===== src/rtl/system_sequencer.sv =====
// Run controller: UART-loads instruction and data RAM, hands both RAMs to the processor,
// then streams a result window of data RAM back out over UART.
module system_sequencer #(
    parameter int unsigned CORE_COUNT      = 2,
    parameter int unsigned REG_WIDTH       = 12,
    parameter int unsigned INS_WIDTH       = 8,
    parameter int unsigned INS_MEM_DEPTH   = 256,
    parameter int unsigned DATA_MEM_DEPTH  = 4096,
    parameter int unsigned INS_LOAD_COUNT  = 256,
    parameter int unsigned DATA_LOAD_WORDS = 64,
    parameter int unsigned DUMP_BASE       = 2048,
    parameter int unsigned DUMP_WORDS      = 64,
    localparam int unsigned IA = $clog2(INS_MEM_DEPTH),
    localparam int unsigned DA = $clog2(DATA_MEM_DEPTH),
    localparam int unsigned W  = CORE_COUNT * REG_WIDTH
) (
    input  logic                 clk,
    input  logic                 rst,
    input  logic                 start,
    input  logic                 rx_valid,
    input  logic [7:0]           rx_data,
    input  logic                 tx_ready,
    output logic                 tx_valid,
    output logic [7:0]           tx_data,
    output logic                 proc_start,
    input  logic                 proc_done,
    input  logic [IA-1:0]        proc_ins_addr,
    input  logic [DA-1:0]        proc_data_addr,
    input  logic                 proc_data_wr_en,
    input  logic [W-1:0]         proc_data_out,
    output logic [IA-1:0]        ins_addr,
    output logic                 ins_wr_en,
    output logic [INS_WIDTH-1:0] ins_wr_data,
    output logic [DA-1:0]        data_addr,
    output logic                 data_wr_en,
    output logic [W-1:0]         data_wr_data,
    input  logic [W-1:0]         data_rd_data,
    output logic [2:0]           state_out,
    output logic                 finished
);

    localparam int unsigned B  = (W + 7) / 8;
    localparam int unsigned BW = $clog2(B + 1);

    localparam logic [2:0] StIdle     = 3'd0;
    localparam logic [2:0] StLoadIns  = 3'd1;
    localparam logic [2:0] StLoadData = 3'd2;
    localparam logic [2:0] StExec     = 3'd4;
    localparam logic [2:0] StDumpRd   = 3'd5;
    localparam logic [2:0] StDumpTx   = 3'd6;
    localparam logic [2:0] StFinish   = 3'd7;

    logic [2:0]     state_q, state_d;
    logic [IA-1:0]  ins_cnt_q, ins_cnt_d;
    logic [DA-1:0]  word_cnt_q, word_cnt_d;
    logic [DA-1:0]  dump_cnt_q, dump_cnt_d;
    logic [BW-1:0]  byte_cnt_q, byte_cnt_d;
    logic [BW-1:0]  tx_cnt_q, tx_cnt_d;
    logic [B*8-1:0] pack_q, pack_d;
    logic [B*8-1:0] shift_q, shift_d;
    logic [B*8-1:0] assembled;
    logic           rd_phase_q, rd_phase_d;
    logic           proc_start_q, proc_start_d;
    logic           clear;

    always_comb begin
        state_d      = state_q;
        ins_cnt_d    = ins_cnt_q;
        word_cnt_d   = word_cnt_q;
        dump_cnt_d   = dump_cnt_q;
        byte_cnt_d   = byte_cnt_q;
        tx_cnt_d     = tx_cnt_q;
        pack_d       = pack_q;
        shift_d      = shift_q;
        rd_phase_d   = rd_phase_q;
        proc_start_d = 1'b0;
        clear        = 1'b0;
        ins_addr     = '0;
        ins_wr_en    = 1'b0;
        ins_wr_data  = '0;
        data_addr    = '0;
        data_wr_en   = 1'b0;
        data_wr_data = '0;
        tx_valid     = 1'b0;
        tx_data      = '0;
        // Word as it will look once the final byte lands in the top byte lane
        assembled            = pack_q;
        assembled[8*(B-1) +: 8] = rx_data;

        case (state_q)
            StIdle: begin
                if (start) begin
                    state_d = StLoadIns;
                    clear   = 1'b1;
                end
            end
            StLoadIns: begin
                ins_addr = ins_cnt_q;
                if (rx_valid) begin
                    ins_wr_en   = 1'b1;
                    ins_wr_data = INS_WIDTH'(rx_data);
                    if (ins_cnt_q == IA'(INS_LOAD_COUNT - 1)) state_d = StLoadData;
                    else                                      ins_cnt_d = ins_cnt_q + 1'b1;
                end
            end
            StLoadData: begin
                data_addr = word_cnt_q;
                if (rx_valid) begin
                    if (byte_cnt_q == BW'(B - 1)) begin
                        data_wr_en   = 1'b1;
                        data_wr_data = assembled[W-1:0];
                        byte_cnt_d   = '0;
                        pack_d       = '0;
                        if (word_cnt_q == DA'(DATA_LOAD_WORDS - 1)) begin
                            state_d      = StExec;
                            proc_start_d = 1'b1;
                        end else begin
                            word_cnt_d = word_cnt_q + 1'b1;
                        end
                    end else begin
                        for (int k = 0; k < int'(B); k++) begin
                            if (byte_cnt_q == BW'(k)) pack_d[8*k +: 8] = rx_data;
                        end
                        byte_cnt_d = byte_cnt_q + 1'b1;
                    end
                end
            end
            StExec: begin
                ins_addr     = proc_ins_addr;
                data_addr    = proc_data_addr;
                data_wr_en   = proc_data_wr_en;
                data_wr_data = proc_data_out;
                if (proc_done) begin
                    state_d    = StDumpRd;
                    rd_phase_d = 1'b0;
                end
            end
            StDumpRd: begin
                // Phase 0 issues the address, phase 1 captures the synchronous read data
                if (!rd_phase_q) begin
                    data_addr  = DA'(DUMP_BASE) + dump_cnt_q;
                    rd_phase_d = 1'b1;
                end else begin
                    shift_d        = '0;
                    shift_d[W-1:0] = data_rd_data;
                    tx_cnt_d       = '0;
                    rd_phase_d     = 1'b0;
                    state_d        = StDumpTx;
                end
            end
            StDumpTx: begin
                tx_valid = 1'b1;
                tx_data  = shift_q[7:0];
                if (tx_ready) begin
                    shift_d = shift_q >> 8;
                    if (tx_cnt_q == BW'(B - 1)) begin
                        tx_cnt_d = '0;
                        if (dump_cnt_q == DA'(DUMP_WORDS - 1)) begin
                            state_d = StFinish;
                        end else begin
                            dump_cnt_d = dump_cnt_q + 1'b1;
                            state_d    = StDumpRd;
                        end
                    end else begin
                        tx_cnt_d = tx_cnt_q + 1'b1;
                    end
                end
            end
            StFinish: begin
                if (start) begin
                    state_d = StIdle;
                    clear   = 1'b1;
                end
            end
            default: state_d = StIdle;
        endcase

        if (clear) begin
            ins_cnt_d  = '0;
            word_cnt_d = '0;
            dump_cnt_d = '0;
            byte_cnt_d = '0;
            tx_cnt_d   = '0;
            pack_d     = '0;
            shift_d    = '0;
            rd_phase_d = 1'b0;
        end
    end

    always_ff @(posedge clk or posedge rst) begin
        if (rst) begin
            state_q      <= StIdle;
            ins_cnt_q    <= '0;
            word_cnt_q   <= '0;
            dump_cnt_q   <= '0;
            byte_cnt_q   <= '0;
            tx_cnt_q     <= '0;
            pack_q       <= '0;
            shift_q      <= '0;
            rd_phase_q   <= 1'b0;
            proc_start_q <= 1'b0;
        end else begin
            state_q      <= state_d;
            ins_cnt_q    <= ins_cnt_d;
            word_cnt_q   <= word_cnt_d;
            dump_cnt_q   <= dump_cnt_d;
            byte_cnt_q   <= byte_cnt_d;
            tx_cnt_q     <= tx_cnt_d;
            pack_q       <= pack_d;
            shift_q      <= shift_d;
            rd_phase_q   <= rd_phase_d;
            proc_start_q <= proc_start_d;
        end
    end

    assign proc_start = proc_start_q;
    assign state_out  = state_q;
    assign finished   = (state_q == StFinish);

endmodule


===== config.mk =====
export PLATFORM = asap7
export DESIGN_NAME = system_sequencer
export DESIGN_NICKNAME = d
export VERILOG_FILES = /design/src/rtl/system_sequencer.sv
export SDC_FILE = /design/constraint.sdc
export NUM_CORES = 1
export LEC_CHECK = 0
export ABC_CLOCK_PERIOD_IN_PS = 374
export BUFFER_PORTS_ARGS = -buffer_cell BUFx2_ASAP7_75t_R
export CORE_ASPECT_RATIO = 0.8
export CORE_MARGIN = 1.5
export CORE_UTILIZATION = 60
export CORNER = BC
export CTS_BUF_LIST = BUFx2_ASAP7_75t_R
export DETAILED_ROUTE_END_ITERATION = 6
export PLACE_DENSITY = 0.93
export SYNTH_ARGS = -nofsm -noshare
export SYNTH_HDL_FRONTEND = slang
export SYNTH_SLANG_ARGS = --single-unit

===== constraint.sdc =====
# times in ps, capacitances in fF
create_clock -name clk -period 374 [get_ports clk]
set_clock_uncertainty 20 [all_clocks]
set_input_delay 74.8 -clock clk [delete_from_list [all_inputs] [get_ports clk]]
set_output_delay 74.8 -clock clk [all_outputs]
set_load 2 [all_outputs]

==> results of run 1 <==
-- cell usage in the layout, fill, tap and decap left out, types with 6 or more instances in the layout --
cell type and count:
AND3x1 42, DFFASRHQNx1 81, TIEHIx1 81, OAI21x1 13, AO21x1 56, OR3x1 12, INVx1 66, AND4x1 6
AO22x1 26, AO32x1 33, BUFx2 161, AND2x2 24, OA21x2 6, OAI22x1 12, XNOR2x2 6, BUFx3 6
NOR2x1 32, OR4x1 11, NAND2x1 15
-- registers in the layout, indices dropped and copies added (netlist names) --
signal      count
rd_phase_q      1
byte_cnt_q      2
tx_cnt_q        2
shift_q        24
state_out       3
pack_q         16
word_cnt_q     12
dump_cnt_q     12
ins_cnt_q       8
proc_start      1
-- kinds of logic after synthesis --
family | synth area share
compound gates | 0.2491
xor+xnor | 0.02918
buf+inv | 0.08513
flops | 0.4238
other cells | 0.0006037
simple gates | 0.2121
-- cell type report --
class,instances,share of cell area
clock inverter,2,0.001326
tap,70,0.02321
inverter,70,0.03598
clock buffer,11,0.009120
multi-input combinational,337,0.4042
sequential,81,0.3492
timing repair buffer,160,0.1366
tie,81,0.04029
-- where the power goes --
group          internal, W  switching [W]
Sequential        0.000367      0.0000747
Clock            0.0000406       0.000101
Combinational     0.000198       0.000265
Total             0.000606       0.000441
-- Yosys cell counts (all sizes together), types with 2 or more instances --
cell type	number	area share
OR3	16	0.021
INV	70	0.043
AND3	43	0.052
OA21	6	0.0085
OA211	5	0.0080
DFFASRHQN	81	0.42
AO22	26	0.047
BUF	40	0.042
NAND2	15	0.018
XOR2	7	0.016
AND4	6	0.0085
OAI22	12	0.024
XNOR2	6	0.013
NOR3	2	0.0044
AO32	33	0.053
OR5	5	0.0080
OAI21	13	0.021
OR4	12	0.017
NOR2	32	0.039
NAND3	2	0.0062
AND2	24	0.029
AO21	56	0.068
AOI21	3	0.0048
OR2	6	0.0076
-- per-stage QoR --
step / worst slack [ps] / util
final: 10.74 / 0.7591
after CTS: 9.806 / 0.7587
after detailed placement: 59.58 / 0.7508
after global routing: 1.064 / 0.7591
after global placement: 62.20 / 0.7508
after floorplan: 93.49 / -
-- critical path, stage by stage, from the launching register on --
cell and delay (ps):
DFFASRHQNx1 75, INVx1 72, AND2x2 38, AO21x1 16, BUFx2 15
-- what timing repair did --
item                       4_1_cts  5_1_grt
hold endpoints to repair         0        0
setup endpoints to repair        0       14
gates resized for setup          0        2
-- routing by layer --
metal	vias to the layer above	routed length, um	global-route usage
M7	-	0	0
M6	0	0	0
M5	0	141	0.04884
M4	147	239	0.03422
M3	578	787	0.1967
M2	3139	545	0.2421
M1	2209	-	-
-- worst min-delay path by stage --
stage,to,slack [ps],cells past startpoint
finish,shift_q[22],16,2
detailed placement,tx_cnt_q[1],18,1
floorplan,tx_cnt_q[1],17,1
CTS,shift_q[22],15,2
global placement,tx_cnt_q[1],18,1
global route,shift_q[22],12,2
==> flow_metrics.tcl, run 1 <==
set metrics [dict create \
    wl_per_cell_um 2.111 \
    layout-drive-gt1-share 0.3221 \
    grt_pass1_vias 5534 \
    multi_input_area_sq_um 35.55 \
    io_pins 151 \
    r2r_cells 5 \
    worst_pin_slew_ps 152.1 \
    syn_avg_cell_area_sq_um 0.1370 \
    crit_end "data_wr_en" \
    p_per_area_nw_per_um2 11900 \
    async_flop_share 1.000 \
    place_congestion 0.5617 \
    seq_area_sq_um 30.71 \
    leakage_nw 42.75 \
    antenna_cells 0 \
    drv_cap 0 \
    cts-buffers-inserted 9 \
    firstDrtPassIters 4 \
    setup-tns-final_ps 0 \
    postSynthCellCount 529 \
    nFillCells 550 \
    min-delay-start "data_rd_data[22]" \
    hold_violations 0 \
    cts_tree "done" \
    synth_flop_cell "DFFASRHQNx1" \
    hold_class "input pin to flop" \
    routed_via_density 7.479 \
    dieArea_sq_um 196.1 \
    final_cells 812 \
    fp.dieH_um 12.83 \
    rr_endpoint "word_cnt_q[11]" \
    fp.dieW_um 15.29 \
    post-route-min-period_ps 363.3 \
    final_nets 823 \
    end_kind "output port" \
    worst-path-max-fanout 28 \
    power_w 0.001047 \
    fin_area_sq_um 87.93 \
    cp_data_arrival_time_ps 268 \
    place_inst 799 \
    htree_levels 3 \
    synth-seq-cells 81 \
    first_iter_violations 247 \
    gr-total-overflow 0 \
    hold_ws_ps 15.62 \
    status "finished clean" \
    grt_first_pass_wirelength_um 2711 \
    wirelength_um 1714 \
    syn_area_sq_um 72.45 \
    drc 0 \
    root_buffer "BUFx2" \
    std_cell_rows 35 \
    cp.required_ps 279 \
    max-vdd-ir-drop_mv 2.905 \
    fin_crit_sh 0.9713 \
    setup_viol_count_final 0 \
    area_growth_syn_to_layout_pct 21.37 \
    start_kind "flop" \
    drv_slew 0 \
    grtUsageTotal 0.1055 \
    rsz0062_at_grt "false" \
    crit_start "byte_cnt_q[1]" \
    numClockSinks 81 \
    critical_path_class "flop to output port" \
    synth-seq-area-share 0.4238 \
    grt_max_degree 45 \
    via_count 6073 \
    synth_warnings 1 \
    r2r_slack_ps 74 \
    port_buffers 150 \
    relSlewSlack 0.5247 \
    core_area_sq_um 115.8 \
    dp_hpwl_um 1340 \
    cts_buffer_depth 2 \
    r2r_start "byte_cnt_q[1]" \
    insertion_delay_ps 47 \
    clkSlewWorstSetupHoldPaths_ps 27 \
    synth.distinct_cells 44 \
    detail-route-antenna-nets 0 \
    hold_buffers 0 \
    start_util 0.6254 \
    post_dp_cell_area_sq_um 86.97 \
    post-cts-setup-buffers 0 \
    timing.fmax_mhz 2753 \
]
(Power assumes the default switching activity.)
==> run 2: changes to the inputs <==
==> config.mk (replaced) <==
export PLATFORM = asap7
export DESIGN_NAME = system_sequencer
export DESIGN_NICKNAME = d
export VERILOG_FILES = /design/src/rtl/system_sequencer.sv
export SDC_FILE = /design/constraint.sdc
export NUM_CORES = 1
export LEC_CHECK = 0
export ABC_CLOCK_PERIOD_IN_PS = 300
export BUFFER_PORTS_ARGS = -buffer_cell BUFx2_ASAP7_75t_R
export CORE_ASPECT_RATIO = 0.8
export CORE_MARGIN = 1.5
export CORE_UTILIZATION = 50
export CORNER = BC
export CTS_BUF_LIST = BUFx2_ASAP7_75t_R
export DETAILED_ROUTE_END_ITERATION = 6
export PLACE_DENSITY = 0.83
export SYNTH_ARGS = -nofsm -noshare
export SYNTH_HDL_FRONTEND = slang
export SYNTH_SLANG_ARGS = --single-unit
==> constraint.sdc (replaced) <==
# times in ps, capacitances in fF
create_clock -name clk -period 300 [get_ports clk]
set_clock_uncertainty 20 [all_clocks]
set_input_delay 60 -clock clk [delete_from_list [all_inputs] [get_ports clk]]
set_output_delay 60 -clock clk [all_outputs]
set_load 2 [all_outputs]
==> flow_metrics.tcl, run 2 (synthesis results as in run 1) <==
set metrics [dict create \
    relSlewSlack 0.6961 \
    cts_buffer_depth 2 \
    routed_via_density 7.290 \
    critical_path_class "flop to output port" \
    clkSlewWorstSetupHoldPaths_ps 28 \
    crit_path_top_delay_cell "DFFASRHQNx1" \
    multi_input_area_sq_um 36.04 \
    port_buffers 150 \
    post-route-util 0.6641 \
    dieArea_sq_um 226.6 \
    end_kind "output port" \
    firstDrtPassIters 4 \
    root_buffer "BUFx2" \
    r2r_cells 9 \
    area_growth_syn_to_layout_pct 29.78 \
    final_cell_mix "BUFx2 (155), DFFASRHQNx1 (81), TIEHIx1 (81), INVx1 (63), AO21x1 (56)" \
    crit_family "buffers and inverters" \
    wirelength_um 1865 \
    setup_slack_ps -1.176 \
    timing.fmax_mhz 3320 \
    largest_register_ffs 24 \
    worst-path-max-fanout 7 \
    p_per_area_nw_per_um2 15070 \
    top_regs "shift_q x24, pack_q x16" \
    cp.depth 7 \
    post-route-min-period_ps 301.2 \
    hold_violations 0 \
    drv_slew 0 \
    first_iter_violations 184 \
    insertion_delay_ps 49 \
    wl_per_cell_um 2.141 \
    cts_tree "done" \
    via_count 6350 \
    fp.dieH_um 13.77 \
    htree_levels 3 \
    final_common_cell "BUFx2" \
    setup_viol_count_final 1 \
    grt_max_degree 45 \
    rr_endpoint "word_cnt_q[11]" \
    io_pins 151 \
    gr-total-overflow 0 \
    leakage_nw 50.03 \
    seq_area_sq_um 30.71 \
    detail-route-antenna-nets 0 \
    nFillCells 712 \
    final_cells 871 \
    layout-drive-gt1-share 0.3720 \
    numClockSinks 81 \
    fin_crit_sh 1.004 \
    drc 0 \
    grt_first_pass_wirelength_um 2830 \
    start_kind "flop" \
    critPathMaxStageDelay_ps 48 \
    place_congestion 0.5682 \
    hold_depth 2 \
    dp_hpwl_um 1372 \
    hold_class "input pin to flop" \
    crit_end "data_addr[6]" \
    cp_data_arrival_time_ps 221 \
    rsz0062_at_grt "true" \
    start_util 0.5117 \
    final_nets 872 \
    path_cells "BUFx3 > INVx4 > OR4x1 > BUFx6f > OAI22x1 > AO21x1 > BUFx3" \
    r2r_start "state_out[1]" \
    drv_cap 0 \
    cts-buffers-inserted 9 \
    cp.required_ps 220 \
    violations "setup timing" \
    status "complete, but fails checks" \
    fp.dieW_um 16.46 \
    worst_pin_slew_ps 97.25 \
    core_area_sq_um 141.6 \
    grtUsageTotal 0.09546 \
    cp_common_cell "BUFx3" \
    max-vdd-ir-drop_mv 4.735 \
    std_cell_rows 39 \
    r2r_slack_ps 18 \
    place_inst 821 \
    max_flop_register "shift_q" \
    antenna_cells 0 \
    crit_start "state_out[1]" \
    grt_pass1_vias 5750 \
    cp_num_buf_inv 4 \
]
[run 2: cell count changes in the layout (fill, tap and decap cells not counted), sizes merged]
cell	change
INV	+4
BUF	+47
[run 2: power by group]
group | total (W) | internal, W | switching [W]
registers | 0.000530 | 0.000457 | 0.0000732
clock network | 0.000185 | 0.0000505 | 0.000135
logic | 0.000702 | 0.000323 | 0.000379
total | 0.00142 | 0.000831 | 0.000587
[run 2: worst register-to-register path, delay by kind of cell (launching register included)]
kind                      cells  stage delay, ps
DFF                           1              48
and+or+nand+nor               4             107
buffers and inverters         4              67
xor gates and xnor gates      1              27
[run 2: how the worst min path moves through the flow]
stage                           start          end  slack (ps)
after floorplan           tx_cnt_q[1]  tx_cnt_q[1]          17
after global placement    tx_cnt_q[1]  tx_cnt_q[1]          18
after detailed placement   rd_phase_q   rd_phase_q          19
after CTS                  rx_data[6]   pack_q[14]           4
after global routing       rx_data[6]   pack_q[14]           1
final                      rx_data[6]   pack_q[14]           4
[run 2: layer usage]
| metal | track usage | vias up | wire length (um) |
|---|---|---|---|
| M1 | - | 2308 | - |
| M2 | 0.2101 | 3315 | 602 |
| M3 | 0.1844 | 591 | 887 |
| M4 | 0.03873 | 134 | 250 |
| M5 | 0.03780 | 2 | 124 |
| M6 | 0 | 0 | 0 |
| M7 | 0 | - | 0 |
[run 2: repair_timing]
action | CTS | global route
cloned | 4 | 5
hold endpoints to repair | 8 | 0
pin swaps | 0 | 6
gates resized for setup | 22 | 34
setup buffers | 9 | 9
setup endpoints to repair | 63 | 62
hold buffers | 8 | 0
[run 2: final cells by class]
cell class              count  share of cell area
repair buffers            208              0.1817
well taps                  78             0.02419
flip-flops and latches     81              0.3266
tie cells                  81             0.03768
multi-input cells         337              0.3833
repair inverters            1           0.0007753
clock buffers              10            0.007753
clock inverters             5            0.003256
inverters                  70             0.03473
[run 2: per-stage QoR]
step / worst slack, ps / total power, W / cell area [sq um] / hold WS, ps / TNS (ps)
final: -1.176 / 0.001417 / 94.03 / 4.287 / -1.176
after global routing: -8.392 / 0.001466 / 94.03 / 1.052 / -84.89
after CTS: 0.2409 / 0.001372 / 92.06 / 3.640 / 0
after detailed placement: 25.67 / 0.001151 / 88.43 / 18.62 / 0
after global placement: 28.48 / 0.001137 / 88.43 / 17.83 / 0
after floorplan: 34.29 / 0.001048 / 75.95 / 16.88 / 0
==> run 3: changes to the inputs <==
--- a/config.mk
+++ b/config.mk
@@ -5,7 +5,6 @@
 export SDC_FILE = /design/constraint.sdc
 export NUM_CORES = 1
 export LEC_CHECK = 0
-export ABC_CLOCK_PERIOD_IN_PS = 300
 export BUFFER_PORTS_ARGS = -buffer_cell BUFx2_ASAP7_75t_R
 export CORE_ASPECT_RATIO = 0.8
 export CORE_MARGIN = 1.5
@@ -13,7 +12,7 @@
 export CORNER = BC
 export CTS_BUF_LIST = BUFx2_ASAP7_75t_R
 export DETAILED_ROUTE_END_ITERATION = 6
-export PLACE_DENSITY = 0.83
+export PLACE_DENSITY_LB_ADDON = 0.2
 export SYNTH_ARGS = -nofsm -noshare
 export SYNTH_HDL_FRONTEND = slang
 export SYNTH_SLANG_ARGS = --single-unit
==> flow_metrics.tcl, run 3 (synthesis results as in run 1) <==
set metrics [dict create \
    status "complete, but fails checks" \
    violations "setup timing" \
    final_cells 878 \
    dieArea_sq_um 226.6 \
    via_count 6243 \
    antenna_cells 0 \
    start_util 0.5117 \
    wirelength_um 1846 \
    start_kind "flop" \
    post-route-min-period_ps 305.3 \
    cp_common_cell "BUFx3" \
    path_cells "BUFx3 > OR4x1 > BUFx6f > OAI22x1 > AO21x1 > BUFx3" \
    routed_via_density 7.110 \
    setup-tns-final_ps -69.90 \
    final_common_cell "BUFx2" \
    max-vdd-ir-drop_mv 4.258 \
    timing.fmax_mhz 3275 \
    rsz0062_at_grt "true" \
    cp.required_ps 220 \
    fp.dieW_um 16.46 \
    std_cell_rows 39 \
    critPathMaxStageDelay_ps 54 \
    core_area_sq_um 141.6 \
    p_per_area_nw_per_um2 15350 \
    htree_levels 3 \
    leakage_nw 49.58 \
    setup_viol_count_final 27 \
    detail-route-antenna-nets 0 \
    end_kind "output port" \
    worst-path-max-fanout 12 \
    grt_pass1_vias 5704 \
    worst_pin_slew_ps 102.7 \
    first_iter_violations 201 \
    numClockSinks 81 \
    largest_register_ffs 24 \
    firstDrtPassIters 4 \
    layout-drive-gt1-share 0.3750 \
    top_regs "shift_q x24, pack_q x16" \
    place_congestion 0.5563 \
    grtUsageTotal 0.09762 \
    io_pins 151 \
    setup_slack_ps -5.314 \
    place_inst 819 \
    cts_buffer_depth 2 \
    area_growth_syn_to_layout_pct 30.15 \
    r2r_start "word_cnt_q[4]" \
    cts-buffers-inserted 9 \
    drv_slew 0 \
    hold_class "input pin to asynchronous set/reset pin" \
    fp.dieH_um 13.77 \
    r2r_cells 6 \
    clkSlewWorstSetupHoldPaths_ps 31 \
    r2r_slack_ps 24 \
    drv_cap 0 \
    wl_per_cell_um 2.103 \
    crit_end "data_addr[5]" \
    max_flop_register "shift_q" \
    grt_max_degree 34 \
    insertion_delay_ps 50 \
    fin_crit_sh 1.018 \
    port_buffers 150 \
    crit_start "state_out[0]" \
    root_buffer "BUFx2" \
    relSlewSlack 0.6789 \
    grt_first_pass_wirelength_um 2880 \
    final_nets 878 \
    power_w 0.001447 \
    dp_hpwl_um 1362 \
    hold_violations 0 \
    crit_path_top_delay_cell "DFFASRHQNx1" \
    rr_endpoint "word_cnt_q[11]" \
    final_cell_mix "BUFx2 (162), DFFASRHQNx1 (81), TIEHIx1 (81), INVx1 (65), AO21x1 (56)" \
    cts_tree "done" \
    critical_path_class "flop to output port" \
    hold_ws_ps 6.360 \
    cp_data_arrival_time_ps 225 \
    gr-total-overflow 0 \
    drc 0 \
]
==> run 3: cell types whose count changed in the layout (fill, tap and decap cells not counted), moves of 2 or more <==
cell    before  now
INVx2        7    4
INVx5        0    2
INVx1       63   65
BUFx6f      11    8
BUFx2      155  162
==> run 3: worst min path at each step <==
stage	cells after the start	start	slack (ps)	to
finish	2	rst	6	shift_q[7]
floorplan	1	tx_cnt_q[1]	17	tx_cnt_q[1]
detailed placement	1	tx_cnt_q[1]	19	tx_cnt_q[1]
CTS	2	rx_data[4]	0.7	pack_q[12]
global route	3	data_rd_data[16]	4	shift_q[16]
global placement	1	tx_cnt_q[1]	18	tx_cnt_q[1]
==> run 3: final cells by class <==
cell class	instances	area [sq um]
clock buffer	9	0.6561
clock inverter	7	0.5540
fill	776	47.30
inverter	70	3.208
multi-input combinational	337	35.94
sequential	81	30.71
tap	78	2.274
tie	81	3.543
timing repair buffer	214	17.34
timing repair inverter	1	0.07290
==> run 3: report_power, final <==
part / internal, W / switching [W]
Sequential: 0.000457 / 0.0000719
Combinational: 0.000331 / 0.000379
Clock: 0.0000547 / 0.000153
==> run 3: stage by stage <==
step | util | cell area [sq um] | setup slack (ps)
2_1_floorplan | - | 75.95 | 34.29
3_3_place_gp | 0.6241 | 88.37 | 28.77
3_5_place_dp | 0.6241 | 88.37 | 25.43
4_1_cts | 0.6555 | 92.82 | 0.02702
5_1_grt | 0.6659 | 94.29 | -13.04
6_report | 0.6659 | 94.29 | -5.314
==> run 3: layer usage <==
| metal | routed length [um] | GRT usage | vias up |
|---|---|---|---|
| M2 | 620 | 0.2202 | 3344 |
| M3 | 871 | 0.1880 | 472 |
| M6 | 0 | 0 | 0 |
| M5 | 97 | 0.03230 | 0 |
| M1 | - | - | 2320 |
| M7 | 0 | 0 | - |
| M4 | 257 | 0.04066 | 107 |
==> run 3: what timing repair did <==
action,4_1_cts,5_1_grt
hold endpoints to repair,8,8
setup endpoints to repair,63,55
hold buffers,8,8
pin swaps,2,7
setup buffers,16,5
resized for setup,25,16
cloned,5,1
==> run 3: worst max-delay path, delay by kind of cell, from the launching register on <==
kind,cells,cell delay (ps)
flip-flops,1,54
AND/OR/NAND/NOR,1,32
AO/OA/AOI/OAI,2,28
buffers and inverters,3,57
